[config.mk]
export PLATFORM = asap7
export DESIGN_NAME = mul_seq_ctrl
export DESIGN_NICKNAME = d
export VERILOG_FILES = /design/src/rtl/cpu_pkg.sv /design/src/rtl/mul_step.sv /design/src/rtl/yArith.sv /design/src/rtl/mul_seq_ctrl.sv
export SDC_FILE = /design/constraint.sdc
export NUM_CORES = 1
export LEC_CHECK = 0
export BUFFER_PORTS_ARGS = -buffer_cell BUFx2_ASAP7_75t_R
export CORE_MARGIN = 1.2
export CORE_UTILIZATION = 55
export CORNER = TC
export CTS_BUF_LIST = BUFx8_ASAP7_75t_R BUFx16f_ASAP7_75t_R
export DETAILED_ROUTE_END_ITERATION = 8
export PLACE_DENSITY = 0.89
export SLEW_MARGIN = 20
export SYNTH_ARGS = -nofsm -noshare
export SYNTH_HDL_FRONTEND = slang
export SYNTH_HIERARCHICAL = 1
export SYNTH_MINIMUM_KEEP_SIZE = 0
export SYNTH_SLANG_ARGS = --single-unit
[constraint.sdc]
# times in ps, capacitances in fF
create_clock -name clk -period 870 [get_ports clk]
set_input_delay 130.5 -clock clk [delete_from_list [all_inputs] [get_ports clk]]
set_output_delay 130.5 -clock clk [all_outputs]
set_load 5 [all_outputs]
[src/rtl/cpu_pkg.sv]
// Shared CPU constants: multiplier operand width and sequencer state encodings.
package cpu_pkg;

    localparam int MUL_WIDTH = 32;

    localparam logic [1:0] IDLE = 2'd0;
    localparam logic [1:0] RUN  = 2'd1;
    localparam logic [1:0] DONE = 2'd2;

endpackage

[src/rtl/mul_step.sv]
// One shift-add multiply iteration: conditionally add the multiplicand into hi, then shift {cout,hi,lo} right by one.
module mul_step
    import cpu_pkg::*;
(
    input  logic [MUL_WIDTH-1:0] i_hi,
    input  logic [MUL_WIDTH-1:0] i_lo,
    input  logic [MUL_WIDTH-1:0] i_mcand,
    output logic [MUL_WIDTH-1:0] o_hi,
    output logic [MUL_WIDTH-1:0] o_lo
);

    logic [MUL_WIDTH-1:0] w_addend;
    logic [MUL_WIDTH-1:0] w_sum;
    logic                 w_cout;

    assign w_addend = i_lo[0] ? i_mcand : '0;

    yArith u_add (
        .z    (w_sum),
        .cout (w_cout),
        .a    (i_hi),
        .b    (w_addend),
        .ctrl (1'b0)
    );

    // The carry is kept as the new msb, so no product bit is ever lost.
    assign o_hi = {w_cout, w_sum[MUL_WIDTH-1:1]};
    assign o_lo = {w_sum[0], i_lo[MUL_WIDTH-1:1]};

endmodule

[src/rtl/yArith.sv]
// 32-bit adder/subtractor datapath: ctrl=0 adds, ctrl=1 subtracts (a - b) with carry out.
module yArith (
    output logic [31:0] z,
    output logic        cout,
    input  logic [31:0] a,
    input  logic [31:0] b,
    input  logic        ctrl
);

    logic [31:0] w_b;

    assign w_b         = ctrl ? ~b : b;
    assign {cout, z}   = {1'b0, a} + {1'b0, w_b} + {32'b0, ctrl};

endmodule

[src/rtl/mul_seq_ctrl.sv]
// Sequential 32x32 unsigned shift-add multiplier with valid/ready operand and result handshakes.
// Optional build macro MUL_SEQ_EARLY_EXIT_EN finishes as soon as the remaining multiplier bits are zero.
//
// state | meaning
// IDLE  | waiting for operands, start_ready high
// RUN   | one shift-add iteration per clock
// DONE  | product held on hi/lo until res_ready
module mul_seq_ctrl
    import cpu_pkg::*;
#(
    parameter int WIDTH = 32
) (
    input  logic             clk,
    input  logic             rst,
    input  logic             start_valid,
    output logic             start_ready,
    input  logic [WIDTH-1:0] a,
    input  logic [WIDTH-1:0] b,
    output logic             res_valid,
    input  logic             res_ready,
    output logic [WIDTH-1:0] hi,
    output logic [WIDTH-1:0] lo,
    output logic             busy
);

    localparam int CNT_W = $clog2(WIDTH) + 1;

    generate
        if (WIDTH != MUL_WIDTH) begin : g_bad_width
            $error("mul_seq_ctrl: WIDTH must be 32");
        end
    endgenerate

    logic [1:0]       r_state;
    logic [WIDTH-1:0] r_mcand;
    logic [WIDTH-1:0] r_hi;
    logic [WIDTH-1:0] r_lo;
    logic [CNT_W-1:0] r_cnt;

    logic             w_accept;
    logic             w_take;
    logic             w_last;
    logic [WIDTH-1:0] w_step_hi;
    logic [WIDTH-1:0] w_step_lo;
    logic [WIDTH-1:0] w_next_hi;
    logic [WIDTH-1:0] w_next_lo;

    assign start_ready = (r_state == IDLE);
    assign res_valid   = (r_state == DONE);
    assign busy        = (r_state != IDLE);
    assign hi          = r_hi;
    assign lo          = r_lo;
    assign w_accept    = start_valid & start_ready;
    assign w_take      = res_valid & res_ready;

    mul_step u_step (
        .i_hi    (r_hi),
        .i_lo    (r_lo),
        .i_mcand (r_mcand),
        .o_hi    (w_step_hi),
        .o_lo    (w_step_lo)
    );

`ifdef MUL_SEQ_EARLY_EXIT_EN
    // Only bits above the one consumed this edge matter, so bit 0 of the shadow is never stored.
    logic [WIDTH-2:0]   r_mq_hi;
    logic               w_early;
    logic [CNT_W-1:0]   w_shamt;
    logic [2*WIDTH-1:0] w_shifted;

    assign w_early   = (r_mq_hi == '0);
    assign w_shamt   = r_cnt - CNT_W'(1);
    assign w_shifted = {w_step_hi, w_step_lo} >> w_shamt;
    assign {w_next_hi, w_next_lo} = w_early ? w_shifted : {w_step_hi, w_step_lo};
    assign w_last    = w_early | (r_cnt == CNT_W'(1));

    always_ff @(posedge clk or posedge rst) begin
        if (rst) begin
            r_mq_hi <= '0;
        end else if (w_accept) begin
            r_mq_hi <= b[WIDTH-1:1];
        end else if (r_state == RUN) begin
            r_mq_hi <= r_mq_hi >> 1;
        end
    end
`else
    assign w_next_hi = w_step_hi;
    assign w_next_lo = w_step_lo;
    assign w_last    = (r_cnt == CNT_W'(1));
`endif

    always_ff @(posedge clk or posedge rst) begin
        if (rst) begin
            r_state <= IDLE;
            r_mcand <= '0;
            r_hi    <= '0;
            r_lo    <= '0;
            r_cnt   <= '0;
        end else begin
            case (r_state)
                IDLE: begin
                    if (w_accept) begin
                        r_mcand <= a;
                        r_lo    <= b;
                        r_hi    <= '0;
                        r_cnt   <= CNT_W'(WIDTH);
                        r_state <= RUN;
                    end
                end
                RUN: begin
                    r_hi  <= w_next_hi;
                    r_lo  <= w_next_lo;
                    r_cnt <= r_cnt - CNT_W'(1);
                    if (w_last) begin
                        r_state <= DONE;
                    end
                end
                DONE: begin
                    if (w_take) begin
                        r_state <= IDLE;
                    end
                end
                default: r_state <= IDLE;
            endcase
        end
    end

endmodule
==> flow_metrics.py, run 1 <==
metrics = {
    "status": {
        "status": "finished, final reports clean",
    },
    "critical_path": {
        "required_ps": 909,
        "critPathMaxFanout": 33,
        "critPathKind": "flip-flop to flip-flop",
        "critPathCaptureType": "flip-flop",
        "r2r-start": "lo[0]$_DFFE_PP0P_",
        "cp_cell_sequence": "INVx1, AND2x2, XOR2x2, FAx1, NAND2x1, MAJx2, AO32x1, OA211x2, OA211x2, AOI21x1, XNOR2x1, AO32x1",
        "cpPeakStageDelay_ps": 78,
        "cp_slowest_cell": "INVx1",
        "cp.arrival_ps": 584,
        "start_kind": "flip-flop",
        "r2r_slack_ps": 325,
        "r2r_end": "hi[23]$_DFFE_PP0P_",
        "critical-path-top-delay-family": "compound AO/OA/AOI/OAI gates",
        "crit_buf_inv": 1,
        "reg2reg_depth": 12,
    },
    "finish": {
        "drive_gt1_frac": 0.354,
        "area_growth_pct": 10.4,
        "n_antenna_cell": 0,
        "final_nets": 1329,
        "final_area_um2": 150,
    },
    "timing": {
        "finalSetupViolCount": 0,
        "rsz0062_at_grt": "false",
        "setup_slack_ps": 325,
        "period_needed_ps": 545,
        "fin_hold_ws_ps": 63.3,
        "relSlewSlack": 0.215,
        "tightest_slew_ps": 251,
        "finalSetupTns_ps": 0,
        "final.period_utilization": 0.626,
        "final_hold_viol_count": 0,
        "finalMaxSlewViolations": 0,
        "finClkSkew_ps": 5.06,
        "fmax_mhz": 1840,
    },
    "global_routing": {
        "overflow": 0,
        "use_m4": 0.0430,
        "use_m3": 0.218,
        "use_m2": 0.258,
        "grt_pass1_wl_um": 4750,
        "grt_pass1_vias": 9680,
        "grt_max_degree": 81,
        "globalRoute.busiestLayer": "M2",
        "grt_use_total": 0.110,
    },
    "power_and_ir_drop": {
        "power.density_nw_per_um2": 11700,
        "vdd_ir_drop_max_uv": 4420,
        "power.leakage_uw": 0.0995,
        "power_uw": 1750,
    },
    "floorplanning": {
        "die_x_um": 18.1,
        "rows": 57,
        "die_h_um": 18.1,
        "dieArea_um2": 328,
        "ios": 135,
        "core_um2": 240,
        "initial_utilization": 0.564,
    },
    "logic_synthesis": {
        "ys.flop_type": "DFFASRHQNx1",
        "synth_fa_ha_area_frac": 0.00441,
        "seq_area_frac_synth": 0.291,
        "synthArstFlopShare": 1.00,
        "post_synth.cell_area_avg_um2": 0.124,
        "synth_warnings": 34,
        "synth_top_cell_by_area": "DFFASRHQNx1",
        "synthXorXnorAreaFrac": 0.112,
        "synthTopCellsByArea": "DFFASRHQNx1, AO21x1, XNOR2x2",
        "synthSimpleGateAreaFrac": 0.168,
        "yosys-top-cells-count": "AO21x1, INVx1, DFFASRHQNx1",
        "synth_comb_area_leader": "compound AO/OA/AOI/OAI gates",
        "yosysUniqueCellTypes": 46,
        "synth-compound-area-share": 0.319,
        "syn-cell-area_um2": 136,
        "yosysTopAreaCellShare": 0.291,
        "yosysMostFrequentCell": "AO21x1",
        "synth_cells": 1097,
        "synth-seq-cells": 104,
    },
    "detailed_routing": {
        "viasPerCell": 7.85,
        "num_vias": 10800,
        "post_drt_wl_per_cell_um": 2.20,
        "dr.pass1.iters": 5,
        "drt_wl_total_um": 3030,
        "drcViolationCount": 0,
        "dr.first_iter.drc_count": 537,
        "postRouteAntennaNets": 0,
    },
    "clocking": {
        "cts_setup_buffers": 0,
        "clk_pin_slew_ps": 22,
        "hold_buffers": 0,
        "cts_tree": "done",
        "ctsHtreeMaxLevel": 3,
        "cts-root-buf": "BUFx8",
        "ctsResizeCount": 0,
        "clockBufferDepth": 2,
        "clk_latency_ps": 59,
        "cts_made_buffers": 9,
        "cts.sinks": 104,
    },
    "worst_hold_path": {
        "hold_depth": 1,
        "worstHoldPathType": "flip-flop to flip-flop",
        "hold-path-endpoint": "r_cnt[1]$_DFFE_PP0P_",
        "min_from": "r_cnt[1]$_DFFE_PP0P_",
    },
    "placed_design": {
        "globalplace.congestion": 0.595,
        "io_buffers": 134,
        "place_area_um2": 146,
        "dp_worst_setup_slack_ps": 328,
        "hpwl_um": 2210,
    },
    "run": {
        "drv_cap": 0,
    },
}
-- per-layer routing --
metal	share of wire	wire length [um]
M2	0.34	1020
M3	0.48	1470
M4	0.16	482
M5	0.020	61
M6	0	0
M7	0	0
-- worst max path at each step --
stage / cells after the start / slack, ps / start / end
after floorplan: 14 / 380 / lo[0]$_DFFE_PP0P_ / hi[23]$_DFFE_PP0P_
after global placement: 13 / 338 / lo[0]$_DFFE_PP0P_ / hi[23]$_DFFE_PP0P_
after detailed placement: 13 / 328 / lo[0]$_DFFE_PP0P_ / hi[23]$_DFFE_PP0P_
after CTS: 13 / 326 / lo[0]$_DFFE_PP0P_ / hi[23]$_DFFE_PP0P_
after global routing: 13 / 307 / lo[0]$_DFFE_PP0P_ / hi[29]$_DFFE_PP0P_
final: 12 / 325 / lo[0]$_DFFE_PP0P_ / hi[23]$_DFFE_PP0P_
-- final cells by class --
| type | instances | area, um2 |
|---|---|---|
| Fill cell | 1154 | 90.5 |
| Multi-Input combinational cell | 752 | 81.9 |
| Sequential cell | 104 | 39.4 |
| Timing Repair Buffer | 141 | 10.6 |
| Inverter | 147 | 6.56 |
| Tie cell | 105 | 4.59 |
| Tap cell | 114 | 3.32 |
| Clock buffer | 10 | 1.75 |
| Clock inverter | 6 | 1.59 |
-- cells in the final DEF (no fill, tap or decap), drive strengths merged, types with 49 or more instances in the layout --
cell,Yosys,final
AND2,89,89
AND3,70,70
AO21,169,169
AO221,52,52
AO32,49,49
BUF,92,151
DFFASRHQN,104,104
INV,147,149
NAND2,50,50
OA21,75,75
TIEHI,1,104
XNOR2,83,83
-- registers in the layout, summed over array words and instances, names as in the netlist --
name	cells
hi	32
lo	32
r_mcand	32
r_cnt	6
r_state	2
-- metrics by stage --
step,util,instances
6_report,0.623,1379
2_1_floorplan,-,1200
3_5_place_dp,0.608,1361
3_3_place_gp,0.608,1361
4_1_cts,0.622,1377
5_1_grt,0.623,1379
-- worst reg2reg max path: stages (launching register included) --
cell	delay [ps]
DFFASRHQNx1	64
INVx1	79
AND2x2	66
XOR2x2	33
FAx1	40
NAND2x1	17
MAJx2	32
AO32x1	40
OA211x2	46
OA211x2	38
AOI21x1	21
XNOR2x1	26
AO32x1	25
-- report_power, final --
| part | total, uW | internal, uW | switching [uW] |
|---|---|---|---|
| logic | 1350 | 669 | 680 |
| clock network | 106 | 45.3 | 60.2 |
| registers | 295 | 259 | 35.6 |
-- cell families (layout without fill, tap and decap cells) --
family / count (synthesis) / after routing
xor gates and xnor gates: 94 / 94
adders and majority gates: 4 / 4
DFF: 104 / 104
buffers and inverters: 239 / 304
AOI/OAI and AO/OA: 397 / 397
and+or+nand+nor: 257 / 257
other: 2 / 105
Note: power is estimated with default switching activity, not from simulation.
==> run 2: changes to the inputs <==
--- a/config.mk
+++ b/config.mk
@@ -5,6 +5,7 @@
 export SDC_FILE = /design/constraint.sdc
 export NUM_CORES = 1
 export LEC_CHECK = 0
+export ABC_AREA = 1
 export BUFFER_PORTS_ARGS = -buffer_cell BUFx2_ASAP7_75t_R
 export CORE_MARGIN = 1.2
 export CORE_UTILIZATION = 55
==> constraint.sdc (replaced) <==
# times in ps, capacitances in fF
create_clock -name clk -period 520 [get_ports clk]
set_input_delay 78 -clock clk [delete_from_list [all_inputs] [get_ports clk]]
set_output_delay 78 -clock clk [all_outputs]
set_load 5 [all_outputs]
==> flow_metrics.py, run 2 <==
metrics = {
    "global_routing": {
        "grt_pass1_vias": 9561,
        "grt_pass1_wl_um": 4750,
        "grt_use_total": 0.106,
        "overflow": 0,
        "grt_max_degree": 68,
    },
    "logic_synthesis": {
        "synth_warnings": 34,
        "synth-seq-cells": 104,
        "synth_cells": 1168,
        "synth_top_cell_by_area": "DFFASRHQNx1",
        "yosysMostFrequentCell": "INVx1",
        "post_synth.cell_area_avg_um2": 0.122,
        "syn-cell-area_um2": 143,
        "synthArstFlopShare": 1.00,
        "seq_area_frac_synth": 0.276,
        "ys.flop_type": "DFFASRHQNx1",
        "yosysUniqueCellTypes": 35,
        "yosys-top-cells-count": "INVx1, NOR2x1, OAI21x1",
        "yosysTopAreaCellShare": 0.276,
        "synthTopCellsByArea": "DFFASRHQNx1, NOR2x1, OAI21x1",
    },
    "finish": {
        "area_growth_pct": 10.9,
        "n_antenna_cell": 0,
        "multi_input_area_um2": 88.0,
        "drive_gt1_frac": 0.259,
        "layout.cells.non_filler": 1476,
        "seqCellArea_um2": 39.4,
        "final_nets": 1422,
        "final_common_cell": "INVx1",
        "n_fill_cell": 1220,
        "final_cell_mix": "INVx1, NOR2x1, BUFx2",
    },
    "timing": {
        "rsz0062_at_grt": "false",
        "relSlewSlack": 0.311,
        "fmax_mhz": 2230,
        "finalSetupViolCount": 0,
        "fin_hold_ws_ps": 35.3,
        "finalSetupTns_ps": 0,
        "final_hold_viol_count": 0,
        "finClkSkew_ps": 5.35,
        "period_needed_ps": 448,
        "finalMaxSlewViolations": 0,
        "final.period_utilization": 0.862,
        "setup_slack_ps": 71.5,
        "tightest_slew_ps": 221,
    },
    "clocking": {
        "cts_setup_buffers": 0,
        "clk_latency_ps": 60,
        "ctsHtreeMaxLevel": 3,
        "cts_made_buffers": 9,
        "clk_pin_slew_ps": 24,
        "cts-root-buf": "BUFx8",
        "hold_buffers": 0,
        "clockBufferDepth": 2,
        "cts.sinks": 104,
        "cts_tree": "done",
        "ctsResizeCount": 0,
    },
    "worst_hold_path": {
        "hold_depth": 2,
        "worstHoldPathType": "primary input to flip-flop",
    },
    "critical_path": {
        "critPathCaptureType": "flip-flop",
        "cp_cell_sequence": "INVx1, BUFx3, AND2x2, XOR2x2, XNOR2x2, NOR2x1, NAND2x1, NOR2x2, INVx2, NOR2x1, NAND2x1, NAND2x1, XOR2x1, AO22x1",
        "critical-path-top-delay-family": "simple AND/OR/NAND/NOR gates",
        "cp.arrival_ps": 489,
        "crit_buf_inv": 3,
        "cpPeakStageDelay_ps": 58,
        "start_kind": "flip-flop",
        "reg2reg_depth": 14,
        "worst-path-stages": 14,
        "r2r_slack_ps": 72,
        "critPathKind": "flip-flop to flip-flop",
        "crit_top_cell": "NAND2x1",
        "cp_slowest_cell": "DFFASRHQNx1",
        "required_ps": 561,
        "critPathMaxFanout": 27,
    },
    "detailed_routing": {
        "dr.first_iter.drc_count": 179,
        "dr.pass1.iters": 4,
        "post_drt_wl_per_cell_um": 2.00,
        "drcViolationCount": 0,
        "postRouteAntennaNets": 0,
        "drt_wl_total_um": 2950,
        "viasPerCell": 6.84,
        "num_vias": 10100,
    },
    "floorplanning": {
        "dieArea_um2": 343,
        "die_x_um": 18.5,
        "initial_utilization": 0.560,
        "rows": 59,
        "core_um2": 255,
        "ios": 135,
        "die_h_um": 18.5,
    },
    "placed_design": {
        "dp_worst_setup_slack_ps": 75.9,
        "globalplace.congestion": 0.640,
        "io_buffers": 134,
        "hpwl_um": 2390,
        "placedCellCount": 1460,
    },
    "status": {
        "status": "finished, final reports clean",
    },
    "run": {
        "drv_cap": 0,
    },
}
==> run 2: cell count changes after synthesis, moves of 52 or more <==
cell     before  now
AND2x2       89   37
AND3x1       70    3
AO21x1      166   72
AO221x1      52    0
AOI21x1      10   99
NAND2x1      48  104
NOR2x1       29  152
OA21x2       75   10
OAI21x1      10  112
XOR2x2       11   74
==> run 2: worst paths after layout <==
check / start / endpoint
max: lo[0]$_DFFE_PP0P_ / hi[23]$_DFFE_PP0P_
min: a[11] / r_mcand[11]$_DFFE_PP0P_
max reg2reg: lo[0]$_DFFE_PP0P_ / hi[23]$_DFFE_PP0P_
min reg2reg: r_cnt[3]$_DFFE_PP0P_ / r_cnt[3]$_DFFE_PP0P_
max in group asynchronous: rst / hi[8]$_DFFE_PP0P_
min in group asynchronous: rst / lo[23]$_DFFE_PP0P_
==> run 2: final cells by class <==
| type | instances | area share |
|---|---|---|
| tie cells | 105 | 0.0290 |
| clock inverters | 7 | 0.0113 |
| well taps | 118 | 0.0217 |
| inverters | 205 | 0.0578 |
| flip-flops and latches | 104 | 0.249 |
| clock buffers | 9 | 0.00993 |
| multi-input cells | 787 | 0.555 |
| repair buffers | 141 | 0.0662 |
==> run 2: through the flow <==
step | utilization | cell area (um2)
2_1_floorplan | - | 147
3_3_place_gp | 0.607 | 155
3_5_place_dp | 0.607 | 155
4_1_cts | 0.620 | 159
5_1_grt | 0.620 | 159
6_report | 0.620 | 159
==> run 2: logic make-up after synthesis <==
kind of cell | synth area share
simple gates | 0.232
compound gates | 0.257
buf+inv | 0.108
xor+xnor | 0.123
flops | 0.276
fa+ha+maj | 0.00326
other cells | 0.000612
==> run 2: metal layers <==
| layer | wire [um] | share of wire | vias up | GRT usage |
|---|---|---|---|---|
| M1 | - | - | 3868 | - |
| M2 | 1030 | 0.35 | 5429 | 0.237 |
| M3 | 1450 | 0.49 | 697 | 0.216 |
| M4 | 386 | 0.13 | 99 | 0.0426 |
| M5 | 87 | 0.029 | 0 | 0.0209 |
| M6 | 0 | 0 | 0 | 0 |
| M7 | 0 | 0 | - | 0 |
Power of run 2 is not shown: default switching activity piles up to over one toggle a cycle in this logic, so the estimate is an artifact.
==> run 3: changes to the inputs <==
--- a/config.mk
+++ b/config.mk
@@ -8,11 +8,11 @@
 export ABC_AREA = 1
 export BUFFER_PORTS_ARGS = -buffer_cell BUFx2_ASAP7_75t_R
 export CORE_MARGIN = 1.2
-export CORE_UTILIZATION = 55
+export CORE_UTILIZATION = 54
 export CORNER = TC
 export CTS_BUF_LIST = BUFx8_ASAP7_75t_R BUFx16f_ASAP7_75t_R
 export DETAILED_ROUTE_END_ITERATION = 8
-export PLACE_DENSITY = 0.89
+export PLACE_DENSITY = 0.9
 export SLEW_MARGIN = 20
 export SYNTH_ARGS = -nofsm -noshare
 export SYNTH_HDL_FRONTEND = slang
==> constraint.sdc (replaced) <==
# times in ps, capacitances in fF
create_clock -name clk -period 370 [get_ports clk]
set_input_delay 55.5 -clock clk [delete_from_list [all_inputs] [get_ports clk]]
set_output_delay 55.5 -clock clk [all_outputs]
set_load 5 [all_outputs]
==> flow_metrics.py, run 3 (same netlist as run 2, synthesis figures left out) <==
metrics = {
    "placed_design": {
        "dp_worst_setup_slack_ps": -25.5,
        "globalplace.congestion": 0.636,
        "place_area_um2": 168,
        "io_buffers": 134,
        "hpwl_um": 2560,
        "placedCellCount": 1588,
    },
    "critical_path": {
        "critPathCaptureType": "flip-flop",
        "required_ps": 421,
        "r2r_slack_ps": -30,
        "cpPeakStageDelay_ps": 66,
        "cp.arrival_ps": 451,
        "critPathKind": "flip-flop to flip-flop",
        "start_kind": "flip-flop",
        "critPathMaxFanout": 16,
        "crit_top_cell": "NAND2x1",
        "cp_cell_sequence": "INVx3, BUFx12f, AND2x4, XOR2x1, NAND2x1, NAND2x2, NOR2x2, NAND2x2, NOR2x2, INVx2, NOR2x1, NAND2x1, NAND2x1, XOR2x1, AO22x1",
        "cp_slowest_cell": "DFFASRHQNx1",
    },
    "clocking": {
        "cts_tree": "done",
        "cts_made_buffers": 9,
        "clk_latency_ps": 61,
        "hold_buffers": 0,
        "cts-root-buf": "BUFx8",
        "ctsHtreeMaxLevel": 3,
        "clockBufferDepth": 2,
        "clk_pin_slew_ps": 25,
        "cts.sinks": 104,
    },
    "floorplanning": {
        "die_x_um": 18.7,
        "core_um2": 258,
        "initial_utilization": 0.554,
        "die_h_um": 18.7,
        "ios": 135,
        "rows": 59,
        "dieArea_um2": 349,
    },
    "status": {
        "failed_checks": "negative setup slack",
        "status": "finished, violations left",
    },
    "timing": {
        "rsz0062_at_grt": "true",
        "setup_slack_ps": -30.5,
        "finClkSkew_ps": 5.40,
        "finalSetupViolCount": 25,
        "relSlewSlack": 0.464,
        "finalMaxSlewViolations": 0,
        "tightest_slew_ps": 172,
        "period_needed_ps": 400,
        "fmax_mhz": 2500,
        "final.period_utilization": 1.08,
        "final_hold_viol_count": 0,
    },
    "finish": {
        "n_fill_cell": 1080,
        "final_common_cell": "INVx1",
        "multi_input_area_um2": 90.7,
        "final_area_um2": 175,
        "drive_gt1_frac": 0.364,
        "final_nets": 1568,
        "final_cell_mix": "INVx1, BUFx3, NOR2x1",
        "layout.cells.non_filler": 1622,
        "n_antenna_cell": 0,
        "area_growth_pct": 22.3,
        "seqCellArea_um2": 39.4,
    },
    "run": {
        "drv_cap": 0,
    },
    "detailed_routing": {
        "viasPerCell": 6.77,
        "dr.pass1.iters": 4,
        "dr.first_iter.drc_count": 192,
        "post_drt_wl_per_cell_um": 2.05,
        "drt_wl_total_um": 3320,
        "drcViolationCount": 0,
        "postRouteAntennaNets": 0,
        "num_vias": 11000,
    },
    "worst_hold_path": {
        "worstHoldPathType": "primary input to async pin",
    },
    "global_routing": {
        "overflow": 0,
        "grt_pass1_vias": 10500,
        "grt_max_degree": 74,
        "grt_pass1_wl_um": 5160,
        "grt_use_total": 0.114,
    },
}
==> run 3: cell types whose count changed in the layout (fill, tap and decap cells not counted), sizes merged <==
cell	before	now
BUF	150	296
==> run 3: final timing paths <==
kind / end / depth (start not counted) / from
setup reg to reg: hi[23]$_DFFE_PP0P_ / 15 / lo[0]$_DFFE_PP0P_
setup / recovery: hi[23]$_DFFE_PP0P_ / 15 / lo[0]$_DFFE_PP0P_
min in group clk: r_mcand[27]$_DFFE_PP0P_ / 2 / a[27]
max in group asynchronous: hi[16]$_DFFE_PP0P_ / 3 / rst
hold / removal: lo[4]$_DFFE_PP0P_ / 2 / rst
hold reg to reg: lo[16]$_DFFE_PP0P_ / 3 / lo[17]$_DFFE_PP0P_
==> run 3: cell type report <==
class | instances | share of cell area
Multi-Input combinational cell | 787 | 0.519
Inverter | 205 | 0.0537
Sequential cell | 104 | 0.225
Tap cell | 118 | 0.0197
Tie cell | 105 | 0.0263
Clock buffer | 9 | 0.00901
Timing Repair Buffer | 287 | 0.137
Clock inverter | 7 | 0.0103
==> run 3: worst max-delay path, delay by kind of cell, from the launching register on <==
kind	cells	cell delay, ps
simple gates	9	178
xor+xnor	2	53
buf+inv	3	56
flops	1	66
compound gates	1	31
==> run 3: per-stage QoR <==
| stage | hold slack (ps) | setup TNS (ps) | util |
|---|---|---|---|
| after floorplan | 63.4 | -391 | - |
| after global placement | 71.7 | -234 | 0.651 |
| after detailed placement | 75.2 | -324 | 0.651 |
| after CTS | 11.8 | -304 | 0.672 |
| after global routing | 10.0 | -649 | 0.678 |
| final | 12.1 | -437 | 0.678 |
==> run 3: per-layer routing <==
layer | track usage | vias to the layer above | wire length, um
M1 | - | 4165 | -
M2 | 0.241 | 5916 | 1080
M3 | 0.244 | 773 | 1700
M4 | 0.0413 | 120 | 427
M5 | 0.0289 | 2 | 112
M6 | 0 | 2 | 0
M7 | 0 | - | 1
==> run 3: what timing repair did <==
item                                    in CTS  in global routing
pin swaps                                   46                 30
endpoints found under the setup margin      24                 27
resized for setup                           25                 12
setup buffers                               10                  8
Power of run 3 is left out for the same reason.
